`src/rtl/collatz_sweep_ctrl.sv`:
```
// collatz_sweep_ctrl
//   Sequencer for one Collatz step-count core. Sweeps N over [n_first, n_last],
//   launching the core once per point, capturing its step count and clearing it
//   between points. Reports the largest step count seen and the N that produced it.
//
//   Optional feature macro: SWEEP_WDOG_EN
//     defined   : per-point watchdog; a point whose core run reaches TIMEOUT cycles
//                 is skipped and the sticky err flag is set.
//     undefined : LAUNCH/RUN wait indefinitely; err is tied 0.
//
// Ports
//   clk, rst_n            clock (rising edge), asynchronous active-low reset
//   start                 begin sweep (sampled only in IDLE)
//   n_first, n_last       sweep range, inclusive; latched on accepted start
//   busy                  sweep in progress (LAUNCH/RUN/CAPTURE/CLEAR)
//   done                  one-cycle pulse at end of sweep
//   cur_n                 N currently being evaluated
//   max_steps, max_n      best step count so far and the N that produced it
//   err                   sticky watchdog flag
//   core_go               run request to core, high through LAUNCH and RUN
//   core_clr              one-cycle clear to core (CLEAR state)
//   core_n                operand to core (equals cur_n)
//   core_busy, core_steps core status; core_steps valid when core_busy falls
module collatz_sweep_ctrl #(
  parameter int unsigned W       = 8,
  parameter int unsigned TIMEOUT = 255
) (
  input  logic         clk,
  input  logic         rst_n,
  input  logic         start,
  input  logic [W-1:0] n_first,
  input  logic [W-1:0] n_last,
  output logic         busy,
  output logic         done,
  output logic [W-1:0] cur_n,
  output logic [W-1:0] max_steps,
  output logic [W-1:0] max_n,
  output logic         err,
  output logic         core_go,
  output logic         core_clr,
  output logic [W-1:0] core_n,
  input  logic         core_busy,
  input  logic [W-1:0] core_steps
);

  typedef enum logic [2:0] {
    S_IDLE,
    S_LAUNCH,
    S_RUN,
    S_CAPTURE,
    S_CLEAR,
    S_DONE
  } state_t;

  state_t       state;
  logic [W-1:0] n_last_q;

`ifdef SWEEP_WDOG_EN
  logic [W-1:0] wd_cnt;
  logic         err_q;
  logic         wd_hit;

  assign wd_hit = (wd_cnt == W'(TIMEOUT));
  assign err    = err_q;
`else
  assign err    = 1'b0;
`endif

  assign core_go  = (state == S_LAUNCH) || (state == S_RUN);
  assign core_clr = (state == S_CLEAR);
  assign done     = (state == S_DONE);
  assign core_n   = cur_n;

  always_ff @(posedge clk or negedge rst_n) begin
    if (!rst_n) begin
      state     <= S_IDLE;
      n_last_q  <= '0;
      busy      <= 1'b0;
      cur_n     <= '0;
      max_steps <= '0;
      max_n     <= '0;
`ifdef SWEEP_WDOG_EN
      wd_cnt    <= '0;
      err_q     <= 1'b0;
`endif
    end else begin
      case (state)
        S_IDLE: begin
          if (start) begin
            max_steps <= '0;
            max_n     <= '0;
            if ((n_first != '0) && (n_first <= n_last)) begin
              n_last_q <= n_last;
              cur_n    <= n_first;
              busy     <= 1'b1;
              state    <= S_LAUNCH;
`ifdef SWEEP_WDOG_EN
              err_q    <= 1'b0;
              wd_cnt   <= '0;
`endif
            end else begin
              state <= S_DONE;
            end
          end
        end

        S_LAUNCH: begin
`ifdef SWEEP_WDOG_EN
          if (wd_hit) begin
            err_q <= 1'b1;
            state <= S_CLEAR;
          end else begin
            wd_cnt <= wd_cnt + 1'b1;
            if (core_busy) state <= S_RUN;
          end
`else
          if (core_busy) state <= S_RUN;
`endif
        end

        S_RUN: begin
`ifdef SWEEP_WDOG_EN
          if (wd_hit) begin
            err_q <= 1'b1;
            state <= S_CLEAR;
          end else begin
            wd_cnt <= wd_cnt + 1'b1;
            if (!core_busy) state <= S_CAPTURE;
          end
`else
          if (!core_busy) state <= S_CAPTURE;
`endif
        end

        S_CAPTURE: begin
          // Strict compare: on a tie the earlier (smaller) N is kept.
          if (core_steps > max_steps) begin
            max_steps <= core_steps;
            max_n     <= cur_n;
          end
          state <= S_CLEAR;
        end

        S_CLEAR: begin
          // Compare before incrementing so n_last = all-ones ends without wrapping.
          if (cur_n == n_last_q) begin
            busy  <= 1'b0;
            state <= S_DONE;
          end else begin
            cur_n <= cur_n + 1'b1;
            state <= S_LAUNCH;
`ifdef SWEEP_WDOG_EN
            wd_cnt <= '0;
`endif
          end
        end

        S_DONE: state <= S_IDLE;

        default: state <= S_IDLE;
      endcase
    end
  end

endmodule
```
`config.mk`:
```
export PLATFORM = asap7
export DESIGN_NAME = collatz_sweep_ctrl
export DESIGN_NICKNAME = d
export VERILOG_FILES = /design/src/rtl/collatz_sweep_ctrl.sv
export SDC_FILE = /design/constraint.sdc
export NUM_CORES = 1
export LEC_CHECK = 0
export BUFFER_PORTS_ARGS = -buffer_cell BUFx2_ASAP7_75t_R
export CORE_MARGIN = 2
export CORE_UTILIZATION = 45
export CORNER = TC
export DETAILED_ROUTE_END_ITERATION = 8
export PLACE_DENSITY = 0.82
export SETUP_SLACK_MARGIN = 30.0
export SYNTH_ARGS = -nofsm -noshare
export SYNTH_HDL_FRONTEND = slang
export SYNTH_SLANG_ARGS = --single-unit
```
`constraint.sdc`:
```
# times in ps, capacitances in fF
create_clock -name clk -period 269 [get_ports clk]
set_input_delay 40.35 -clock clk [delete_from_list [all_inputs] [get_ports clk]]
set_output_delay 40.35 -clock clk [all_outputs]
set_load 5 [all_outputs]
```
After elaboration in Yosys (flattened, before gate mapping)
Cells that the tools add are included.
{"block": "word_totals", "ff_bits": 36, "in_bits": 28, "out_inout_bits": 37, "wordCells": 52}
{"block": "classes", "n_addsub": 1, "n_lt_le_gt_ge": 2, "n_eq_ne": 13, "n_mux": 19, "reduce_logical": 11}
{"op": "2-to-1 mux 8 bit", "count": 6}
{"op": "one-hot mux 8 bit (2 select lines)", "count": 3}
{"op": "2-to-1 mux 3 bit", "count": 5}
{"op": "one-hot mux 3 bit (5 select lines)", "count": 1}
{"op": "inequality test 2 bit, second input constant", "count": 6}
{"op": "AND reduction 3 bit", "count": 3}
{"op": "adder 8 x 1 -> 8 bit, second input constant", "count": 1}
{"op": "== test 8 bit", "count": 1}
{"op": "> comparator 8 bit", "count": 1}
{"op": "less-or-equal comparator 8 bit", "count": 1}
{"op": "AND reduction 4 bit", "count": 2}
{"op": "nonzero test 8 bit", "count": 1}
{"op": "== test 3 x 2 -> 1 bit, second input constant", "count": 2}
{"op": "== test 3 bit, second input constant", "count": 2}
{"op": "nonzero test 2 bit", "count": 2}
{"op": "== test 3 x 1 -> 1 bit, second input constant", "count": 1}
{"op": "zero test 3 bit", "count": 1}
{"op": "2-to-1 mux 1 bit", "count": 3}
{"op": "inequality test 2 x 1 -> 1 bit, second input constant", "count": 1}
{"op": "one-hot mux 1 bit (2 select lines)", "count": 1}
{"op": "logical AND 1 bit", "count": 1}
{"op": "logical OR 1 bit", "count": 1}

Longest topological paths before layout
Gate-level depths: netlist of the first run.
{"block": "depth", "depth_word": 5, "ltp_mapped": 8, "ltp_nobuf": 7}

Worst setup path before layout of the first run
No wires, ideal clock.
{"block": "synth_timing", "path_kind": "flip-flop to flip-flop", "start": "register cur_n[3] (netlist: core_n[3])", "end": "register cur_n[1] (netlist: core_n[1])", "setup_ps": 26.6, "arrival_time_ps": 287.1, "t_required_ps": 242.4, "setup_slack_ps": -44.7, "path_stages_with_launch": 8, "period_less_slack_ps": 313.7, "cell_sequence": "DFFASRHQNx1 > INVx2 > AO22x1 > OR4x1 > OR4x1 > AND2x4 > OA211x2 > OAI22x1"}
{"block": "synth_via", "elab_chain_len": 3}
{"item": "from (decl)", "line": "35", "source": "output logic [W-1:0] cur_n,"}
{"item": "from (signal assigned)", "line": "94", "source": "cur_n <= n_first;"}
{"item": "from (signal assigned)", "line": "150", "source": "cur_n <= cur_n + 1'b1;"}
{"item": "== test 8 bit", "line": "146", "source": "if (cur_n == n_last_q) begin"}
{"item": "inequality test 2 bit (no line)"}
{"item": "AND reduction 4 bit (no line)"}
No other way between the ends.
A chain may end at the register's enable or synchronous reset.

Worst setup path in the final report of the first run
{"block": "layout_timing", "start": "register state[1]", "end": "register cur_n[5] (netlist: core_n[5])"}
{"block": "layout_via", "elab_chain_len": 3, "word_cells_on_any_way": 8, "cone_classes": "4 x eq/ne; 1 x mux; 3 x reduce/logical"}
{"item": "from (decl)", "line": "55", "source": "state_t state;"}
{"item": "from (signal assigned)", "line": "76", "source": "state <= S_IDLE;"}
{"item": "from (signal assigned)", "line": "96", "source": "state <= S_LAUNCH;"}
{"item": "from (signal assigned)", "line": "102", "source": "state <= S_DONE;"}
{"item": "== test 3 bit or zero test 3 bit (tied branches)", "line": "87", "source": "case (state)"}
{"item": "inequality test 2 bit (no line) or nonzero test 2 bit (tied branches)"}
{"item": "AND reduction 4 bit (no line)"}
Parallel ways exist; a longest one is shown, timed or not.

==> results of run 1 <==
## cell usage after synthesis (all sizes together), types with 6 or more instances
library cell,n
OR3,18
BUF,17
OR4,7
XOR2,15
OA211,6
AO22,6
AO21,31
AND2,7
NAND2,10
OAI21,6
OR2,6
INV,47
AND3,22
OA21,20
AOI21,6
DFFASRHQN,36
## what timing repair did
item | 4_1_cts | 5_1_grt
gates cloned | 1 | 0
resized for setup | 41 | 25
pin swaps | 24 | 17
endpoints found under the setup margin | 46 | 51
setup buffers | 15 | 7
## final cells by class
| type | instances | area, um2 |
|---|---|---|
| fillers | 387 | 23.8 |
| multi-input cells | 181 | 19.8 |
| flip-flops and latches | 36 | 13.6 |
| repair buffers | 144 | 13.4 |
| inverters | 47 | 2.45 |
| well taps | 64 | 1.87 |
| tie cells | 37 | 1.62 |
| clock buffers | 7 | 0.773 |
| clock inverters | 1 | 0.102 |
## placed cells by master (no fill, tap or decap), drive strengths merged, types with 7 or more instances in the layout
| master | n |
|---|---|
| TIEHI | 36 |
| AND3 | 22 |
| OA21 | 20 |
| DFFASRHQN | 36 |
| OR4 | 7 |
| AND2 | 7 |
| XOR2 | 15 |
| AO21 | 32 |
| INV | 48 |
| NAND2 | 10 |
| BUF | 151 |
| OR3 | 18 |
## state kept, by name, indices dropped and copies added (netlist names)
signal	cells
core_n	8
busy	1
max_n	8
n_last_q	8
max_steps	8
state	3
## worst min-delay path by stage
stage | end | slack [ps]
2_1_floorplan | busy$_DFFE_PN0P_ | 19
3_5_place_dp | max_n[1]$_DFFE_PN0P_ | 59
6_report | max_steps[2]$_DFFE_PN0P_ | 6
3_3_place_gp | max_n[6]$_DFFE_PN0P_ | 57
4_1_cts | state[0]$_DFFE_PN0P_ | 9
5_1_grt | state[0]$_DFFE_PN0P_ | 7
## stage by stage
stage / hold slack, ps / util / power, mW / cells / setup WS [ps]
after global routing: 7.36 / 0.693 / 1.36 / 517 / -34.2
after CTS: 9.14 / 0.675 / 1.25 / 510 / -26.7
after floorplan: 19.2 / - / 0.835 / 317 / -39.6
after global placement: 57.5 / 0.632 / 1.04 / 486 / -33.9
final: 5.83 / 0.693 / 1.31 / 517 / -28.5
after detailed placement: 58.9 / 0.632 / 1.06 / 486 / -37.8
## where the power goes
part | internal [mW] | total, mW | switching, mW | leakage (nW)
Sequential | 0.233 | 0.281 | 0.0482 | 5.95
Clock | 0.0523 | 0.109 | 0.0565 | 1.08
Combinational | 0.484 | 0.923 | 0.439 | 39.3
## cells by family after synthesis
group	after synthesis	synth area share
other cells	2	0.00238
simple gates	74	0.188
xor+xnor	20	0.0874
buf+inv	64	0.0946
fa+ha+maj	3	0.0107
flops	36	0.372
compound gates	83	0.244
## layer usage
layer	track usage	up-vias	wire, um
M1	-	1248	-
M2	0.144	1730	322
M3	0.134	227	462
M4	0.0221	32	114
M5	0.0232	0	36
M6	0	0	0
M7	0	-	0
## worst max-delay path: cells and delay by family (launching register included)
family | cells | cell delay (ps)
AO/OA/AOI/OAI | 2 | 52
flip-flops | 1 | 75
AND/OR/NAND/NOR | 5 | 150
==> results.yml, run 1 <==
outcome:
  status: "finished with violations"
  violations: "negative setup slack"
routing:
  num_vias: 3237
  avgRoutedWirePerCell_um: 1.81
  drt_first_pass_iters: 4
  drtIter0Drc: 67
  ant_nets: 0
  drt-total-wl_um: 934
  remaining_drc_errors: 0
  via_per_inst: 6.26
critical_path:
  cpMaxStageDelayCell: "DFFASRHQNx1"
  crit_type: "register to register"
  crit_top_cell: "OR4x1"
  start_kind: "register"
  critPathArrivalTime_ps: 333
  critPathMaxStageDelay_ps: 75
  endpoint_kind: "register"
  reg2reg_depth: 7
  crit_required_ps: 305
  worstPathCellList: "NAND2x2 > OR2x6 > OR4x1 > OR4x1 > AND2x4 > OA211x2 > OAI22x1"
  crit_path_end: "core_n[5]$_DFFE_PN0P_"
  crit_path_start: "state[1]$_DFFE_PN0P_"
  path_max_fanout: 6
  worstReg2RegEnd: "core_n[5]$_DFFE_PN0P_"
  r2r_setup_slack_ps: -28
  r2r-start: "state[1]$_DFFE_PN0P_"
grt:
  grt_pass1_wl_um: 1450
  grt_max_degree: 37
  grt_pass1_vias: 3047
  grt_overflow: 0
  track_usage: 0.0663
die:
  start_util: 0.474
  die_x_um: 13.0
  fp.coreArea_um2: 77.4
  pin_count: 65
  row_count: 32
  die_area_um2: 170
  die_h_um: 13.0
logic_synthesis:
  synthArstFlopShare: 1.00
  syn-cell-area_um2: 36.7
  ys_types: 36
  synth_area_leaders: "DFFASRHQNx1 (37%), AO21x1 (7.2%), XOR2x2 (6.6%)"
  yosys_warnings: 1
  synth_seq_cells: 36
  post-synth-top-area-cell: "DFFASRHQNx1"
  synth.avg_cell_area_um2: 0.130
  yosysTopAreaCellShare: 0.372
  ys_seq_area_frac: 0.372
  synth_cells: 282
  synthFlopType: "DFFASRHQNx1"
worst_hold_path:
  hp-class: "primary input to asynchronous set/reset pin"
run:
  maxCapViolCount: 0
sta:
  maxSlewViolCount: 0
  finalSetupTns_ps: -449
  slew_headroom: 0.489
  fin_crit_ps: 297
  fmax_mhz: 3360
  setup_viol: 26
  fin_ws_ps: -28.5
  fin_crit_sh: 1.11
  tightest_slew_ps: 164
  finalHoldViolCount: 0
  rsz0062_at_grt: "true"
  fin_skew_ps: 5.85
finish:
  postLayoutCellArea_um2: 53.7
  fin_nets: 480
  area.growth.synth_to_final_pct: 46.3
  drive_gt1_frac: 0.521
  insertedDiodeCount: 0
power:
  power.leakage_nw: 46.3
  power.density_mw_per_mm2: 24500
  peakVddDrop_uv: 6910
clock_network:
  cts_tree: "built"
  cts_hold_buffers: 0
  clk_latency_ps: 55
  cts_buffers: 5
  clockBufferDepth: 2
  clk_pin_slew_worst_paths_ps: 37
  clock-sinks: 36
  htree_levels: 2
  root_buffer: "BUFx2"
place:
  postPlaceCellArea_um2: 48.9
  place.gp.congestion: 0.586
  dp_hpwl_um: 745
  io_buffer_count: 63
Power figures use the tool's default switching activity.
==> run 2: changes to the inputs <==
--- a/config.mk
+++ b/config.mk
@@ -5,12 +5,13 @@
 export SDC_FILE = /design/constraint.sdc
 export NUM_CORES = 1
 export LEC_CHECK = 0
+export ABC_AREA = 1
 export BUFFER_PORTS_ARGS = -buffer_cell BUFx2_ASAP7_75t_R
 export CORE_MARGIN = 2
 export CORE_UTILIZATION = 45
 export CORNER = TC
 export DETAILED_ROUTE_END_ITERATION = 8
-export PLACE_DENSITY = 0.82
+export PLACE_DENSITY = 0.8
 export SETUP_SLACK_MARGIN = 30.0
 export SYNTH_ARGS = -nofsm -noshare
 export SYNTH_HDL_FRONTEND = slang
==> run 2 against run 1 <==
Effect of this change: the run still ends with negative setup slack unresolved; total power grew 21%; sequential share of layout area decreased by 5.9 points; global-route usage shrank 0.45 points; hold slack better by 1.1 ps; non-clock buffer count rose by 12; first-iteration DRC count fell by 37%; sequential cell count did not move; clock skew is 0.27 ps higher; clock-buffer cell count up 1; worst setup slack gained 9.4 ps; largest power group unchanged; highest routed layer unchanged.
==> results.yml, run 2 <==
outcome:
  status: "finished with violations"
  violations: "negative setup slack"
die:
  die_h_um: 14.3
  start_util: 0.468
  die_x_um: 14.3
  pin_count: 65
  fp.coreArea_um2: 102
  die_area_um2: 205
  row_count: 37
sta:
  finalHoldViolCount: 0
  fin_skew_ps: 6.12
  tightest_slew_ps: 172
  fin_ws_ps: -19.0
  fin_crit_ps: 288
  fmax_mhz: 3470
  setup_viol: 28
  fin_crit_sh: 1.07
  rsz0062_at_grt: "true"
  slew_headroom: 0.464
  maxSlewViolCount: 0
critical_path:
  endpoint_kind: "register"
  path_max_fanout: 5
  r2r_setup_slack_ps: -19
  crit_type: "register to register"
  start_kind: "register"
  critPathArrivalTime_ps: 325
  crit_required_ps: 306
clock_network:
  cts_tree: "built"
  clk_pin_slew_worst_paths_ps: 37
  root_buffer: "BUFx2"
  cts_hold_buffers: 0
  clock-sinks: 36
  clockBufferDepth: 2
  htree_levels: 2
  cts_buffers: 5
  clk_latency_ps: 55
routing:
  drt-total-wl_um: 1110
  num_vias: 3757
  drt_first_pass_iters: 4
  remaining_drc_errors: 0
  drtIter0Drc: 42
  ant_nets: 0
  avgRoutedWirePerCell_um: 1.72
  via_per_inst: 5.83
finish:
  insertedDiodeCount: 0
  final_common_cell: "BUFx3"
  fin_nets: 597
  postLayoutCellArea_um2: 69.7
  layout_common_cells: "BUFx3 (73), NAND2x1 (50), BUFx2 (48)"
  drive_gt1_frac: 0.500
  area.growth.synth_to_final_pct: 45.3
logic_synthesis:
  yosys_warnings: 1
  ys_types: 36
  synth_cells: 389
  synthXorXnorAreaFrac: 0.0784
  syn-cell-area_um2: 48.0
  synth_area_leaders: "DFFASRHQNx1 (28%), NAND2x1 (9.5%), NAND2x2 (8.8%)"
  synth_compound_area_frac: 0.145
  synth.avg_cell_area_um2: 0.123
  ys_seq_area_frac: 0.284
  synthSimpleGateAreaFrac: 0.388
  synthMostInstantiatedCell: "INVx1"
  synthFlopType: "DFFASRHQNx1"
  synth_adder_area_share: 0.00547
  post-synth-top-area-cell: "DFFASRHQNx1"
  synthArstFlopShare: 1.00
  synth_comb_area_leader: "simple AND/OR/NAND/NOR gates"
  synth_common_cells: "INVx1 (54), NAND2x1 (52), DFFASRHQNx1 (36)"
  yosysTopAreaCellShare: 0.284
  synth_seq_cells: 36
place:
  postPlaceCellArea_um2: 60.6
  io_buffer_count: 63
  dp_hpwl_um: 814
  place.gp.congestion: 0.573
  dp_slack_ps: -14.3
power:
  power.density_mw_per_mm2: 22800
  clock_power_share: 0.074
  switching_share: 0.457
  peakVddDrop_uv: 11000
  power.internal_mw: 0.863
  power.leakage_nw: 61.0
  comb_power_share: 0.751
  p_seq_frac: 0.175
  p_sw_mw: 0.726
worst_hold_path:
  hp-class: "primary input to asynchronous set/reset pin"
grt:
  track_usage: 0.0618
  grt_max_degree: 37
  grt_pass1_wl_um: 1720
  grt_overflow: 0
  grt_pass1_vias: 3623
run:
  maxCapViolCount: 0
==> run 2: cell count changes in the layout (fill, tap and decap cells not counted), moves of 10 or more <==
cell,delta
AO21x1,-10
NAND2x2,+29
AND3x1,-17
INVx1,+10
NOR2x1,+29
BUFx6f,+12
NAND3x2,+10
NAND2x1,+42
OAI21x1,+19
AND2x2,+17
OA21x2,-16
==> run 2: worst paths after layout <==
path / startpoint / end / cells after the start
min in group clk: core_busy / state[0]$_DFFE_PN0P_ / 3
worst max-delay path: max_steps[7]$_DFFE_PN0P_ / max_steps[3]$_DFFE_PN0P_ / 10
worst min register to register: busy$_DFFE_PN0P_ / busy$_DFFE_PN0P_ / 1
max in group asynchronous: rst_n / core_n[4]$_DFFE_PN0P_ / 1
worst min-delay path: rst_n / max_n[7]$_DFFE_PN0P_ / 1
worst max register to register: max_steps[7]$_DFFE_PN0P_ / max_steps[3]$_DFFE_PN0P_ / 10
==> run 2: power groups by stage <==
stage                     Sequential [mW]  Combinational, mW  Clock [mW]
final                               0.278               1.19       0.118
after global routing                0.283               1.24       0.123
after CTS                           0.280               1.08       0.119
after detailed placement            0.288              0.890           0
after global placement              0.286              0.880           0
after floorplan                     0.285              0.702           0
==> run 2: kinds of logic after synthesis <==
family                     after synthesis
DFF                                     36
other                                    2
AOI/OAI and AO/OA                       64
xor gates and xnor gates                23
adders and majority gates                2
buffers and inverters                   84
and+or+nand+nor                        178
==> run 2: final cells by class <==
type                       instances  area [um2]
tie                               37        1.62
sequential                        36        13.6
multi-input combinational        267        31.7
clock buffer                       8       0.948
fill                             476        32.8
inverter                          66        3.50
tap                               74        2.16
timing repair buffer             156        16.2
==> run 2: layer usage <==
layer | vias up | global-route usage | wire (um)
M1 | 1497 | - | -
M5 | 0 | 0.0199 | 45
M6 | 0 | 0 | 0
M2 | 2007 | 0.125 | 373
M7 | - | 0 | 0
M3 | 205 | 0.136 | 606
M4 | 48 | 0.0182 | 84
==> run 2: what timing repair did <==
action / in CTS / in global routing
endpoints found under the setup margin: 49 / 56
cloned: 2 / 0
gates resized for setup: 88 / 41
pin swaps: 17 / 32
setup buffers: 15 / 18
==> run 2: worst max-delay path, stage by stage (launching register included) <==
cell	delay (ps)
DFFASRHQNx1	77
AND2x4	31
NOR2x1	11
AND3x1	26
NAND2x1	16
NOR2x1	15
NOR2x1	14
OAI21x1	23
BUFx3	31
NAND2x1	14
NAND2x1	12
==> run 2: through the flow <==
stage / cells / TNS [ps] / hold WS [ps] / util / total power, mW
global placement: 601 / -105 / 58.3 / 0.591 / 1.17
global route: 644 / -529 / 9.41 / 0.680 / 1.64
CTS: 626 / -341 / 11.1 / 0.649 / 1.48
detailed placement: 601 / -220 / 58.7 / 0.591 / 1.18
finish: 644 / -321 / 6.88 / 0.680 / 1.59
floorplan: 424 / -372 / 19.2 / - / 0.987
==> run 3: changes to the inputs <==
--- a/config.mk
+++ b/config.mk
@@ -5,13 +5,12 @@
 export SDC_FILE = /design/constraint.sdc
 export NUM_CORES = 1
 export LEC_CHECK = 0
-export ABC_AREA = 1
 export BUFFER_PORTS_ARGS = -buffer_cell BUFx2_ASAP7_75t_R
 export CORE_MARGIN = 2
-export CORE_UTILIZATION = 45
+export CORE_UTILIZATION = 50
 export CORNER = TC
 export DETAILED_ROUTE_END_ITERATION = 8
-export PLACE_DENSITY = 0.8
+export PLACE_DENSITY = 0.88
 export SETUP_SLACK_MARGIN = 30.0
 export SYNTH_ARGS = -nofsm -noshare
 export SYNTH_HDL_FRONTEND = slang
==> run 3 against run 2 <==
Effect of this change: the flow still finishes with violations (negative setup slack); die area down 23%; critical path depth down 3; worst setup slack worse by 2.6 ps; combinational power down 21%; via count down 12%; sequential share of layout area up 5.8 points; total power down 17%; highest routed layer unchanged.
==> results.yml, run 3 (same netlist as run 1, synthesis figures left out) <==
outcome:
  status: "finished with violations"
  violations: "negative setup slack"
clock_network:
  clk_latency_ps: 54
  clk_pin_slew_worst_paths_ps: 32
  cts_buffers: 5
  clock-sinks: 36
  root_buffer: "BUFx2"
  cts_tree: "built"
  clockBufferDepth: 2
  htree_levels: 2
place:
  io_buffer_count: 63
  dp_hpwl_um: 760
  place.gp.congestion: 0.577
die:
  die_x_um: 12.6
  pin_count: 65
  fp.coreArea_um2: 71.0
  die_h_um: 12.6
  die_area_um2: 158
  start_util: 0.517
  row_count: 31
critical_path:
  endpoint_kind: "register"
  crit_required_ps: 305
  worstReg2RegEnd: "core_n[5]$_DFFE_PN0P_"
  critPathArrivalTime_ps: 326
  reg2reg_depth: 7
  start_kind: "register"
  crit_path_end: "core_n[5]$_DFFE_PN0P_"
  crit_path_start: "state[1]$_DFFE_PN0P_"
  r2r_setup_slack_ps: -22
  r2r-start: "state[1]$_DFFE_PN0P_"
  crit_type: "register to register"
  path_max_fanout: 6
routing:
  m2_length_um: 313
  remaining_drc_errors: 0
  num_vias: 3301
  drtIter0Drc: 90
  via_per_inst: 6.34
  ant_nets: 0
  dr_wl_m4_um: 129
  route.m3.wl_um: 527
  drt_first_pass_iters: 4
  drt-total-wl_um: 1000
  avgRoutedWirePerCell_um: 1.92
finish:
  insertedDiodeCount: 0
  multi_input_area_um2: 19.9
  fillers: 324
  fin_nets: 486
  area.growth.synth_to_final_pct: 46.8
  layout_common_cells: "BUFx3 (81), BUFx2 (57), INVx1 (38)"
  drive_gt1_frac: 0.519
  final_common_cell: "BUFx3"
  regArea_um2: 13.6
worst_hold_path:
  hp-class: "primary input to asynchronous set/reset pin"
sta:
  finalSetupTns_ps: -410
  fmax_mhz: 3440
  maxSlewViolCount: 0
  hold_ws_ps: 8.88
  setup_viol: 27
  fin_ws_ps: -21.7
  fin_crit_ps: 291
  slew_headroom: 0.513
  fin_crit_sh: 1.08
  finalHoldViolCount: 0
  tightest_slew_ps: 156
  rsz0062_at_grt: "true"
  fin_skew_ps: 5.47
grt:
  grt_pass1_wl_um: 1540
  grt_overflow: 0
  grt_pass1_vias: 3089
  grt_max_degree: 37
  track_usage: 0.0733
power:
  power.leakage_nw: 46.9
  power.density_mw_per_mm2: 24400
  peakVddDrop_uv: 5820
run:
  maxCapViolCount: 0
==> run 3: area by class of cell <==
cell class              count  area share
clock buffers               8      0.0127
flip-flops and latches     36       0.253
tie cells                  37      0.0301
inverters                  47      0.0447
well taps                  62      0.0336
repair buffers            149       0.256
multi-input cells         182       0.370
==> run 3: stage by stage <==
step           setup WS (ps)  total power [mW]   util  cell area [um2]  std cells
2_1_floorplan          -39.6             0.835      -             38.4        317
3_3_place_gp           -32.5              1.03  0.683             48.4        481
3_5_place_dp           -36.1              1.05  0.683             48.4        481
4_1_cts                -20.3              1.23  0.729             51.8        506
5_1_grt                -28.3              1.35  0.759             53.8        521
6_report               -21.7              1.31  0.759             53.8        521
==> run 3: power by group <==
group | switching (mW) | internal [mW]
clock network | 0.0516 | 0.0384
logic | 0.448 | 0.492
registers | 0.0502 | 0.233
==> run 3: worst min path at each step <==
| stage | startpoint | to | slack (ps) | cells after the start |
|---|---|---|---|---|
| 2_1_floorplan | rst_n | busy$_DFFE_PN0P_ | 19 | 0 |
| 3_3_place_gp | max_n[4]$_DFFE_PN0P_ | max_n[4]$_DFFE_PN0P_ | 57 | 1 |
| 3_5_place_dp | max_n[5]$_DFFE_PN0P_ | max_n[5]$_DFFE_PN0P_ | 58 | 1 |
| 4_1_cts | rst_n | max_steps[2]$_DFFE_PN0P_ | 12 | 1 |
| 5_1_grt | rst_n | max_steps[4]$_DFFE_PN0P_ | 11 | 1 |
| 6_report | rst_n | max_steps[4]$_DFFE_PN0P_ | 9 | 1 |
==> run 3: worst max-delay path, stage by stage, from the launching register on <==
cell,delay (ps)
DFFASRHQNx1,73
NAND2x2,14
OR2x6,28
OR4x1,34
OR4x1,41
AND2x4,28
OA211x2,38
OAI22x1,15
==> run 3: what timing repair did <==
item                                    CTS  global route
endpoints found under the setup margin   45            48
pin swaps                                29             7
hold buffers                              0             0
cloned                                    2             0
gates resized for setup                  35            21
setup buffers                            15            15
==> run 3: per-layer routing <==
metal | part of all wire | GRT usage | up-vias
M6 | 0 | 0 | 0
M5 | 0.030 | 0.0219 | 0
M7 | 0 | 0 | -
M1 | - | - | 1261
M3 | 0.53 | 0.163 | 263
M4 | 0.13 | 0.0309 | 33
M2 | 0.31 | 0.138 | 1744
